===== config.mk =====
export PLATFORM = ihp-sg13g2
export DESIGN_NAME = serial_subtractor
export DESIGN_NICKNAME = d
export VERILOG_FILES = /design/src/rtl/serial_subtractor_pkg.sv /design/src/rtl/subtractor_slice.sv /design/src/rtl/serial_subtractor.sv
export SDC_FILE = /design/constraint.sdc
export NUM_CORES = 1
export LEC_CHECK = 0
export BUFFER_PORTS_ARGS = -buffer_cell sg13g2_buf_2
export CAP_MARGIN = 20
export CORE_ASPECT_RATIO = 0.7
export CORE_UTILIZATION = 50
export DETAILED_ROUTE_END_ITERATION = 7
export PLACE_DENSITY_LB_ADDON = 0.05
export SETUP_SLACK_MARGIN = 0.2
export SLEW_MARGIN = 20
export SYNTH_ARGS = -nofsm -noshare
export SYNTH_HDL_FRONTEND = slang
export SYNTH_SLANG_ARGS = --single-unit

===== constraint.sdc =====
create_clock -name i_clock -period 2.2 [get_ports i_clock]
set_clock_uncertainty 0.15 [all_clocks]
set_input_delay 0.11 -clock i_clock [delete_from_list [all_inputs] [get_ports i_clock]]
set_output_delay 0.11 -clock i_clock [all_outputs]
set_load 0.05 [all_outputs]

===== src/rtl/serial_subtractor_pkg.sv =====
// Shared types and helpers for the bit-serial subtractor.
// Holds the FSM state encoding and the step-counter width calculation.
package serial_subtractor_pkg;

  typedef enum logic [1:0] {
    IDLE = 2'd0,
    RUN  = 2'd1,
    DONE = 2'd2
  } state_t;

  // The counter must reach BITS/STEP, hence the +1 before taking the log.
  function automatic int cnt_width(input int bits, input int step);
    return $clog2(bits / step + 1);
  endfunction

endpackage


===== src/rtl/subtractor_slice.sv =====
// Combinational WIDTH-bit ripple-borrow subtract slice: diff = a - b - borrow_in.
// Zero latency; no flow control.
module subtractor_slice
  import serial_subtractor_pkg::*;
#(
  parameter int WIDTH = 1
) (
  input  logic [WIDTH-1:0] a,
  input  logic [WIDTH-1:0] b,
  input  logic             borrow_in,
  output logic [WIDTH-1:0] diff,
  output logic             borrow_out
);

  logic chain;

  always_comb begin
    chain = borrow_in;
    diff  = '0;
    for (int i = 0; i < WIDTH; i++) begin
      diff[i] = a[i] ^ b[i] ^ chain;
      chain   = (~a[i] & b[i]) | (~(a[i] ^ b[i]) & chain);
    end
    borrow_out = chain;
  end

endmodule


===== src/rtl/serial_subtractor.sv =====
// Bit-serial subtractor, STEP bits per clock, LSB first; result valid BITS/STEP+1 cycles after accept.
// Backpressure: o_ready only in IDLE; DONE holds the result until i_ready.
module serial_subtractor
  import serial_subtractor_pkg::*;
#(
  parameter int BITS = 8,
  parameter int STEP = 1
) (
  input  logic            i_clock,
  input  logic            i_reset_n,
  input  logic            i_valid,
  output logic            o_ready,
  input  logic [BITS-1:0] i_minuend,
  input  logic [BITS-1:0] i_subtrahend,
  output logic            o_valid,
  input  logic            i_ready,
  output logic [BITS-1:0] o_difference,
  output logic            o_borrow,
  output logic            o_zero
);

  localparam int N  = BITS / STEP;
  localparam int CW = cnt_width(BITS, STEP);

  if (STEP < 1 || (BITS % STEP) != 0) begin : g_bad_step
    $error("serial_subtractor: STEP (%0d) must evenly divide BITS (%0d)", STEP, BITS);
  end

  state_t          state;
  state_t          state_nxt;
  logic [BITS-1:0] min_sr;
  logic [BITS-1:0] sub_sr;
  logic [BITS-1:0] res_sr;
  logic [BITS-1:0] res_shift;
  logic            borrow_r;
  logic [CW-1:0]   cnt;
  logic            last;
  logic [STEP-1:0] slice_diff;
  logic            slice_bout;

  subtractor_slice #(
    .WIDTH(STEP)
  ) u_slice (
    .a          (min_sr[STEP-1:0]),
    .b          (sub_sr[STEP-1:0]),
    .borrow_in  (borrow_r),
    .diff       (slice_diff),
    .borrow_out (slice_bout)
  );

  // New slice enters at the MSB so the finished word ends up LSB-aligned.
  if (STEP < BITS) begin : g_shift
    assign res_shift = {slice_diff, res_sr[BITS-1:STEP]};
  end else begin : g_full
    assign res_shift = slice_diff;
  end

  // Every slice is consumed once cnt reaches N; that extra RUN cycle loads the outputs.
  assign last = (cnt == CW'(N));

  always_ff @(posedge i_clock) begin
    if (!i_reset_n) begin
      state <= IDLE;
    end else begin
      state <= state_nxt;
    end
  end

  always_comb begin
    state_nxt = state;
    o_ready   = 1'b0;
    o_valid   = 1'b0;
    case (state)
      IDLE: begin
        o_ready = 1'b1;
        if (i_valid) state_nxt = RUN;
      end
      RUN: begin
        if (last) state_nxt = DONE;
      end
      DONE: begin
        o_valid = 1'b1;
        if (i_ready) state_nxt = IDLE;
      end
      default: state_nxt = IDLE;
    endcase
  end

  always_ff @(posedge i_clock) begin
    if (!i_reset_n) begin
      min_sr       <= '0;
      sub_sr       <= '0;
      res_sr       <= '0;
      borrow_r     <= 1'b0;
      cnt          <= '0;
      o_difference <= '0;
      o_borrow     <= 1'b0;
      o_zero       <= 1'b0;
    end else begin
      case (state)
        IDLE: begin
          if (i_valid) begin
            min_sr   <= i_minuend;
            sub_sr   <= i_subtrahend;
            borrow_r <= 1'b0;
            cnt      <= '0;
          end
        end
        RUN: begin
          if (last) begin
            o_difference <= res_sr;
            o_borrow     <= borrow_r;
            o_zero       <= (res_sr == '0);
          end else begin
            min_sr   <= min_sr >> STEP;
            sub_sr   <= sub_sr >> STEP;
            res_sr   <= res_shift;
            borrow_r <= slice_bout;
            cnt      <= cnt + CW'(1);
          end
        end
        default: ;
      endcase
    end
  end

endmodule

### Word-level counts from Yosys, hierarchy flattened

Cells that the tools add are included.

* bits of input ports: 20
* output and inout bits: 12
* word-level logic and storage cells: 50
* flip-flop bits (word level): 41

* add/subtract/negate cells: 1
* reductions and logical operators: 7
* bitwise gates (word level): 8
* muxes and demuxes: 18
* equal/unequal tests: 7

Operators by type and width (number)
* two-way mux 8 bit: 4
* one-hot mux 8 bit (2 select lines): 2
* zero test 8 bit: 1
* two-way mux 4 bit: 2
* != test 2 bit (second input constant): 4
* one-hot mux 4 bit (2 select lines): 1
* two-way mux 2 bit: 3
* one-hot mux 2 bit (3 select lines): 1
* AND reduction 3 bit: 2
* adder 4 x 1 -> 4 bit (second input constant): 1
* == test 4 bit (second input constant): 1
* two-way mux 1 bit: 4
* AND reduction 2 bit: 2
* NOT 1 bit: 3
* AND 1 bit: 2
* == test 2 x 1 -> 1 bit (second input constant): 1
* == test 2 bit (second input constant): 1
* zero test 2 bit: 1
* one-hot mux 1 bit (2 select lines): 1
* nonzero test 2 bit: 1
* XOR 1 bit: 2
* bitwise OR 1 bit: 1

### Logic depth before layout (Yosys ltp)

Gate-level depths: netlist of the first run.

* word-level depth: 6
* depth in mapped cells: 7
* depth with buffers taken out: 4

### Hierarchy

A second synthesis of the first run with hierarchy kept.

* cells, all modules: 208
* area total of the unflattened synthesis: 3752.1 µm²

Modules (own cells, without submodules)
* serial_subtractor: cells an instance 203, seq. area each 2008.5 µm², area each 3699.5 µm², instances 1
* subtractor_slice: cells an instance 5, seq. area each 0.0 µm², area each 52.6 µm², instances 1

### Worst setup path after synthesis of the first run

No wires, ideal clock.

* kind: reg2reg
* from: reg state[1]
* to: reg sub_sr[4]
* arrival: 1129 ps
* slack: 796 ps
* required time: 1924 ps
* cell stages (with the launch flop): 6
* clock period less this slack: 1404 ps
* buffers on the path: 1
* library setup time: 126 ps
* cells stage by stage: dfrbpq_1 -> nor2_1 -> nand2_1 -> buf_2 -> nand4_1 -> o21ai_1

* word-level cells in the longest chain between the ends: 3
* elaborated cells between the ends (all ways): 7
* those cells by class: 3 x eq/ne; 1 x mux; 3 x reduce/logical

Ends and longest elaborated chain
* from (decl): RTL line serial_subtractor.sv:29 `state_t state;`
* from (signal assigned): RTL line serial_subtractor.sv:65 `state <= state_nxt;`
* == test 2 x 1 -> 1 bit or zero test 2 bit (tied branches): RTL line serial_subtractor.sv:100 `case (state)`
* != test 2 bit (no line) or nonzero test 2 bit (tied branches)
* AND reduction 3 bit (no line)
* to (signal assigned): RTL line serial_subtractor.sv:104 `sub_sr <= i_subtrahend;`
* to (signal assigned): RTL line serial_subtractor.sv:116 `sub_sr <= sub_sr >> STEP;`
* to (decl): RTL line serial_subtractor.sv:32 `logic [BITS-1:0] sub_sr;`

Parallel ways exist; a longest one is shown, timed or not.
A chain may end at the register's enable or synchronous reset.

### Worst setup path after layout of the first run

* from: reg state[1]
* to: reg min_sr[1]

* word-level cells in the longest chain between the ends: 3
* elaborated cells between the ends (all ways): 7
* those cells by class: 3 x eq/ne; 1 x mux; 3 x reduce/logical

Ends and longest elaborated chain
* == test 2 x 1 -> 1 bit or zero test 2 bit (tied branches): RTL line serial_subtractor.sv:100
* != test 2 bit (no line) or nonzero test 2 bit (tied branches)
* AND reduction 3 bit (no line)
* to (signal assigned): RTL line serial_subtractor.sv:103 `min_sr <= i_minuend;`
* to (signal assigned): RTL line serial_subtractor.sv:115 `min_sr <= min_sr >> STEP;`
* to (decl): RTL line serial_subtractor.sv:31 `logic [BITS-1:0] min_sr;`

Parallel ways exist; a longest one is shown, timed or not.

==> impl_metrics.yaml, run 1 <==
logic_synthesis:
  synth_compound_area_share_pct: 7.61
  synthMuxAreaShare_pct: 11.3
  yosys.area_share.simple_pct: 20.6
  synth_warnings: 1
  syn-instance-count: 202
  synth_xor_area_share_pct: 1.96
  yosysSeqAreaShare_pct: 54.3
  avgSynthCellArea_sq_um: 18.3
  synth_area_sq_mm: 0.00370
  synth_cell_types: 27
  yosys_register_bits: 41
  synth_comb_area_leader: "simple AND/OR/NAND/NOR gates"
timing:
  slew_headroom_pct: 89.4
  setup_ws_ns: 0.756
  rsz0062_at_grt: "false"
  worst_slew_pin_slew_ns: 0.267
  fmax_ghz: 0.692
  period_share_pct: 65.6
  drv_fanout: 0
  setup_tns_ns: 0
  hold_viol_final: 0
  holdWs_ns: 0.0145
  finalMaxSlewViolations: 0
  setup_viol: 0
  period_needed_ns: 1.44
finish:
  fill_cells: 356
  drive_gt1_share_pct: 15.2
  final_cell_mix: "dfrbpq_1 (41), tiehi (41), nand2_1 (36), buf_2 (31), mux2_1 (23)"
  fin_cells: 297
  fin_area_sq_mm: 0.00449
  utilization_pct: 64.6
  antennaDiodeCount: 0
  nNetsFinal: 312
  area_delta_synth_final_pct: 21.5
drt:
  firstDrtPassIters: 4
  wl_per_cell_um: 20.5
  drtIter0Drc: 48
  dr_total_vias: 1597
  viasPerCell: 5.38
  route.detailed.drc: 0
  routed_wl_um: 6080
  drtAntennaViolNets: 0
clock_network:
  numCtsBuffers: 9
  clockRootBuffer: "buf_4"
  clock_path_buffers: 2
  clk_pin_slew_worst_paths_ns: 0.05
  htree_levels: 3
  cts_tree: "built"
  postCtsSetupBuffers: 0
  cts.sinks: 41
  clock_latency_ns: 0.23
floorplan:
  fp-row-count: 18
  die_h_um: 107
  num_io_pins: 32
  n_tap_cell: 0
  dieArea_sq_mm: 0.0147
  start_util_pct: 53.1
  die_w_um: 138
  core_area_sq_mm: 0.00696
run:
  cap_violations: 0
global_route:
  grt_pass1_wl_um: 9950
  grtUsageTotal_pct: 6.17
  grt_overflow: 0
  antenna_found_initial: 0
  grt_pass1_vias: 1668
  grt_max_degree: 9
place:
  dp_hpwl_um: 4590
  dpl-instance-area_sq_mm: 0.00426
  place.gp.congestion: 0.473
  post-place-cells: 277
  io_buffers: 31
  dp_slack_ns: 0.773
pwr:
  p_total_mw: 1.51
  ir_worst_vdd_uv: 2510
  p_per_area_mw_per_mm2: 337
  power.leakage_nw: 175
critical_path:
  rr_worst_depth: 6
  end_kind: "flip-flop"
  cp.required_ns: 2.15
  critPathArrivalTime_ns: 1.40
  critical_path_class: "reg -> reg"
  crit_path_start_kind: "flip-flop"
  cp_max_fo: 8
min_path:
  hold_class: "in -> reg"
  min_delay_path_depth: 4
run_status:
  status: "finished, final reports clean"
synth_stat cells:
library cell / count / area, sq um
a21oi_1: 14 / 127
nand3_1: 5 / 45.4
xor2_1: 2 / 29.0
mux2_1: 23 / 417
buf_2: 5 / 45.4
nor2b_1: 2 / 18.1
nand2b_1: 4 / 36.3
nor4_1: 2 / 21.8
nor3_1: 1 / 9.07
nand2_1: 36 / 261
a21o_1: 1 / 12.7
a21oi_2: 1 / 14.5
and2_1: 10 / 90.7
inv_1: 1 / 5.44
xnor2_1: 3 / 43.5
dfrbpq_1: 41 / 2010
buf_4: 2 / 29.0
nor2_2: 2 / 21.8
buf_8: 1 / 23.6
nor2_1: 5 / 36.3
o21ai_1: 14 / 127
buf_1: 6 / 43.5
tiehi: 1 / 7.26
nand3b_1: 1 / 12.7
nor2b_2: 2 / 25.4
nand4_1: 16 / 174
or2_1: 1 / 9.07
layer usage:
| metal | part of all wire (%) | wire length, um | GRT usage, % | vias to the layer above |
|---|---|---|---|---|
| Metal1 | - | - | - | 880 |
| Metal5 | 0.12 | 7 | 0 | - |
| Metal2 | 52 | 3170 | 15.4 | 689 |
| Metal3 | 46 | 2820 | 10.1 | 26 |
| Metal4 | 1.4 | 84 | 0 | 2 |
critical path: stages (launching register included):
cell      delay (ns)
dfrbpq_1        0.21
nand2b_1        0.11
buf_1           0.20
a21oi_2         0.12
nor2_2          0.19
buf_1           0.23
o21ai_1         0.11
layout make-up:
cell class | instances | area (sq um) | area share (%)
sequential | 41 | 2010 | 44.7
tie | 41 | 298 | 6.63
clock buffer | 9 | 131 | 2.91
multi-input combinational | 145 | 1530 | 34.1
clock inverter | 7 | 38.1 | 0.848
inverter | 1 | 5.44 | 0.121
timing repair buffer | 53 | 477 | 10.6
path summary, 6_finish.rpt:
check	end	slack, ns	start
max	min_sr[1]	0.76	state[1]
min	sub_sr[5]	0.01	i_subtrahend[5]
max reg2reg	min_sr[1]	0.76	state[1]
min reg2reg	sub_sr[1]	0.15	sub_sr[1]
timing repair:
item,CTS,global route
hold endpoints to repair,3,1
hold buffers,3,1
gates resized for setup,0,0
logic make-up after synthesis:
kind of cell,count (synthesis)
AOI/OAI and AO/OA,30
xor gates and xnor gates,5
buffers and inverters,15
DFF,41
muxes,23
other,1
and+or+nand+nor,87
power by group:
part / total [mW] / internal, mW / switching [mW]
registers: 1.06 / 1.04 / 0.0132
clock network: 0.330 / 0.160 / 0.170
logic: 0.126 / 0.0549 / 0.0706
sequential cells by signal, summed over array words and instances (netlist names):
signal        flops
cnt               4
min_sr            8
o_borrow          1
state             2
sub_sr            8
o_zero            1
borrow_r          1
o_difference      8
res_sr            8
No activity file was read; power rests on OpenSTA's default activity.
==> run 2: changes to the inputs <==
- clock period: 2.2 -> 1.2 ns (I/O delays scaled with it)
==> impl_metrics.yaml, run 2 (same netlist as run 1, synthesis figures left out) <==
run_status:
  status: "finished, final reports clean"
finish:
  layout_commonest_cell: "tiehi"
  final_cell_mix: "tiehi (41), dfrbpq_1 (38), buf_2 (35), nand2_1 (24), mux2_1 (23)"
  antennaDiodeCount: 0
  drive_gt1_share_pct: 27.3
  area_delta_synth_final_pct: 43.4
  fin_area_sq_mm: 0.00530
  nNetsFinal: 348
floorplan:
  fp-row-count: 18
  n_tap_cell: 0
  die_w_um: 138
  die_h_um: 107
  core_area_sq_mm: 0.00696
  dieArea_sq_mm: 0.0147
  start_util_pct: 53.1
  num_io_pins: 32
pwr:
  p_total_mw: 2.93
  p_per_area_mw_per_mm2: 553
  p_switching_mw: 0.508
  comb_power_share_pct: 13.0
  power.leakage_nw: 149
  pwr-share-seq_pct: 66.1
  switching_share_pct: 17.3
  clockPowerShare_pct: 20.9
  p_int_mw: 2.42
  ir_worst_vdd_uv: 6350
timing:
  finalMaxSlewViolations: 0
  setup_ws_ns: 0.0758
  period_share_pct: 93.7
  holdWs_ns: 0.0229
  slew_headroom_pct: 92.6
  rsz0062_at_grt: "true"
  drv_fanout: 0
  hold_viol_final: 0
  setup_tns_ns: 0
  worst_slew_pin_slew_ns: 0.186
  fmax_ghz: 0.889
  setup_viol: 0
  period_needed_ns: 1.12
clock_network:
  clock_latency_ns: 0.23
  cts_tree: "built"
  clockRootBuffer: "buf_4"
  htree_levels: 3
  clk_pin_slew_worst_paths_ns: 0.04
  clock_path_buffers: 2
  numCtsBuffers: 9
  cts.sinks: 41
min_path:
  hold_path.startpoint: "i_reset_n"
  hold_class: "in -> reg"
  min_delay_path_depth: 4
  whs_endpoint: "sub_sr[3]"
place:
  dp_slack_ns: 0.0682
  dp_hpwl_um: 4610
  io_buffers: 31
  dpl-instance-area_sq_mm: 0.00435
  place.gp.congestion: 0.486
drt:
  drtAntennaViolNets: 0
  viasPerCell: 5.35
  route.detailed.drc: 0
  drtIter0Drc: 70
  routed_wl_um: 7130
  wl_per_cell_um: 21.4
  dr_total_vias: 1780
  firstDrtPassIters: 4
global_route:
  grt_pass1_wl_um: 10900
  grt_max_degree: 9
  grt_overflow: 0
  grtUsageTotal_pct: 6.84
  antenna_found_initial: 0
  grt_pass1_vias: 1806
run:
  cap_violations: 0
critical_path:
  worstPathCellList: "nor2b_2 > nand3_1 > buf_2 > mux2_1 > and2_1"
  rr_worst_depth: 5
  reg2reg_slack_ns: 0.08
  cp.required_ns: 1.16
  end_kind: "flip-flop"
  critical_path_class: "reg -> reg"
  crit_path_start_kind: "flip-flop"
  critPathMaxStageDelay_ns: 0.21
  r2r-start: "state[0]"
  r2r-end: "o_difference[4]"
  critPathArrivalTime_ns: 1.09
  critPathSlowestCell: "dfrbpq_2"
  cp_max_fo: 4
==> run 2: cell count changes in the layout (fill, tap and decap cells not counted), sizes merged <==
cell,change
dlygate4sd3,+17
buf,+19
==> run 2: layer usage <==
metal   GRT usage [%]  vias up  share of wire [%]  wire length [um]
Metal1              -      947                  -                 -
Metal2           17.2      782                 53              3800
Metal3           11.1       51                 44              3110
Metal4              0        0                3.0               216
Metal5              0        -                  0                 0
==> run 2: what timing repair did <==
item,4_1_cts,5_1_grt
resized for setup,25,29
setup endpoints to repair,37,42
hold buffers,21,0
endpoints found under the hold margin,21,0
pin swaps,11,18
setup buffers,9,4
==> run 2: metrics by stage <==
stage	util, %	std cells
after floorplan	-	242
after global placement	62.5	283
after detailed placement	62.5	283
after CTS	73.1	329
after global routing	76.2	333
final	76.2	333
==> run 2: worst max path at each step <==
stage,startpoint,to
global route,state[0],o_difference[4]
finish,state[0],o_difference[4]
floorplan,state[0],min_sr[0]
global placement,state[1],sub_sr[0]
CTS,cnt[3],sub_sr[2]
detailed placement,cnt[3],min_sr[4]
==> run 2: cell type report <==
class,count,area [sq um]
tie cells,41,298
repair buffers,89,1190
fillers,277,1660
multi-input cells,145,1630
clock buffers,9,131
flip-flops and latches,41,2010
inverters,1,5.44
clock inverters,7,38.1
==> run 2: worst max-delay path: cells and delay by family, from the launching register on <==
family / cells / cell delay (ns)
buffers and inverters: 1 / 0.14
DFF: 1 / 0.21
muxes: 1 / 0.16
and+or+nand+nor: 3 / 0.35
==> run 2: power by group through the flow <==
stage               registers (mW)  logic, mW  clock network [mW]
floorplan                     1.95      0.187                   0
global placement              1.96      0.234                   0
detailed placement            1.96      0.235                   0
CTS                           1.94      0.332               0.634
global route                  1.94      0.407               0.693
finish                        1.94      0.380               0.612
==> run 3: changes to the inputs <==
- PLACE_DENSITY: not set -> 0.71
- PLACE_DENSITY_LB_ADDON: 0.05 -> not set
- clock period: 1.2 -> 1.4 ns (I/O delays scaled with it)
==> impl_metrics.yaml, run 3 (same netlist as run 1, synthesis figures left out) <==
run_status:
  status: "finished, final reports clean"
critical_path:
  critPathSlowestCell: "dfrbpq_1"
  worstPathCellList: "nand2b_1 > a21oi_2 > nor2_2 > buf_1 > o21ai_1"
  rr_worst_depth: 5
  critical_path_class: "reg -> reg"
  critPathMaxStageDelay_ns: 0.21
  crit_path_start_kind: "flip-flop"
  r2r-start: "state[1]"
  r2r-end: "min_sr[3]"
  cp.required_ns: 1.34
  cp_max_fo: 7
  critPathArrivalTime_ns: 1.11
  reg2reg_slack_ns: 0.23
  setup.worst_path.start: "state[1]"
  end_kind: "flip-flop"
global_route:
  grtUsageTotal_pct: 6.36
  grt_max_degree: 9
  grt_pass1_wl_um: 10200
  grt_pass1_vias: 1677
  antenna_found_initial: 0
  grt_overflow: 0
min_path:
  hold_class: "in -> reg"
  whs_endpoint: "sub_sr[0]"
  hold_path.startpoint: "i_subtrahend[0]"
  min_delay_path_depth: 4
timing:
  setup_viol: 0
  hold_viol_final: 0
  setup_tns_ns: 0
  fmax_ghz: 0.855
  worst_slew_pin_slew_ns: 0.183
  finalMaxSlewViolations: 0
  period_needed_ns: 1.17
  rsz0062_at_grt: "true"
  drv_fanout: 0
  slew_headroom_pct: 92.7
  holdWs_ns: 0.0124
  setup_ws_ns: 0.231
  period_share_pct: 83.5
finish:
  final_cell_mix: "dfrbpq_1 (41), tiehi (41), buf_2 (38), nand2_1 (36), mux2_1 (23)"
  antennaDiodeCount: 0
  drive_gt1_share_pct: 17.9
  nNetsFinal: 328
  fin_area_sq_mm: 0.00477
  area_delta_synth_final_pct: 29.0
drt:
  wl_per_cell_um: 20.2
  route.detailed.drc: 0
  dr_total_vias: 1655
  firstDrtPassIters: 4
  drtAntennaViolNets: 0
  routed_wl_um: 6320
  drtIter0Drc: 94
  metal2Wirelength_um: 3380
  metal3_length_um: 2830
  dr_wl_metal4_um: 112
  viasPerCell: 5.29
floorplan:
  die_h_um: 107
  n_tap_cell: 0
  dieArea_sq_mm: 0.0147
  num_io_pins: 32
  start_util_pct: 53.1
  die_w_um: 138
  core_area_sq_mm: 0.00696
  fp-row-count: 18
clock_network:
  clk_pin_slew_worst_paths_ns: 0.04
  clock_latency_ns: 0.23
  cts_tree: "built"
  numCtsBuffers: 9
  clockRootBuffer: "buf_4"
  cts.sinks: 41
  postCtsSetupBuffers: 0
  clock_path_buffers: 2
  htree_levels: 3
pwr:
  ir_worst_vdd_uv: 13600
  power.leakage_nw: 164
  p_total_mw: 2.41
  p_per_area_mw_per_mm2: 505
place:
  dpl-instance-area_sq_mm: 0.00428
  place.gp.congestion: 0.466
  io_buffers: 31
  dp_slack_ns: 0.195
  dp_hpwl_um: 4680
run:
  cap_violations: 0
==> run 3: cell types whose count changed in the layout (fill, tap and decap cells not counted), moves of 2 or more <==
| cell | delta |
|---|---|
| buf_8 | -12 |
| nand2_1 | +12 |
| nand2_2 | -12 |
| a21oi_1 | +8 |
| a21oi_2 | -8 |
| buf_1 | -6 |
| buf_2 | +3 |
| dfrbpq_1 | +3 |
| dfrbpq_2 | -3 |
| dlygate4sd3_1 | -3 |
| buf_16 | -2 |
==> run 3: how the worst max path moves through the flow <==
stage | end | slack [ns]
after floorplan | sub_sr[4] | 0.22
after global placement | o_difference[5] | 0.20
after detailed placement | min_sr[0] | 0.19
after CTS | sub_sr[5] | 0.21
after global routing | min_sr[3] | 0.17
final | min_sr[3] | 0.23
==> run 3: routing by layer <==
layer	track usage (%)	up-vias	part of all wire, %
Metal2	16.5	717	53
Metal5	0	-	0
Metal4	0	0	1.8
Metal3	9.97	31	45
Metal1	-	907	-
==> run 3: final cells by class <==
class	count	area, sq um
fill	340	2190
sequential	41	2010
multi-input combinational	145	1540
timing repair buffer	69	748
tie	41	298
clock buffer	9	131
clock inverter	7	38.1
inverter	1	5.44
==> run 3: what timing repair did <==
action	in CTS	in global routing
hold endpoints to repair	16	0
hold buffers	18	0
gates resized for setup	3	7
setup endpoints to repair	12	32
==> run 3: critical path, delay by kind of cell, from the launching register on <==
family,cells,cell delay [ns]
AO/OA/AOI/OAI,2,0.27
flip-flops,1,0.21
buffers and inverters,1,0.15
AND/OR/NAND/NOR,2,0.26
==> run 3: report_power, final <==
group          switching (mW)  internal [mW]
clock                   0.263          0.251
sequential             0.0211           1.64
combinational           0.117          0.114
total                   0.401           2.00
==> run 3: metrics by stage <==
stage	cells	util (%)
2_1_floorplan	242	-
6_report	313	68.5
4_1_cts	313	68.2
5_1_grt	313	68.5
3_5_place_dp	279	61.5
3_3_place_gp	279	61.5
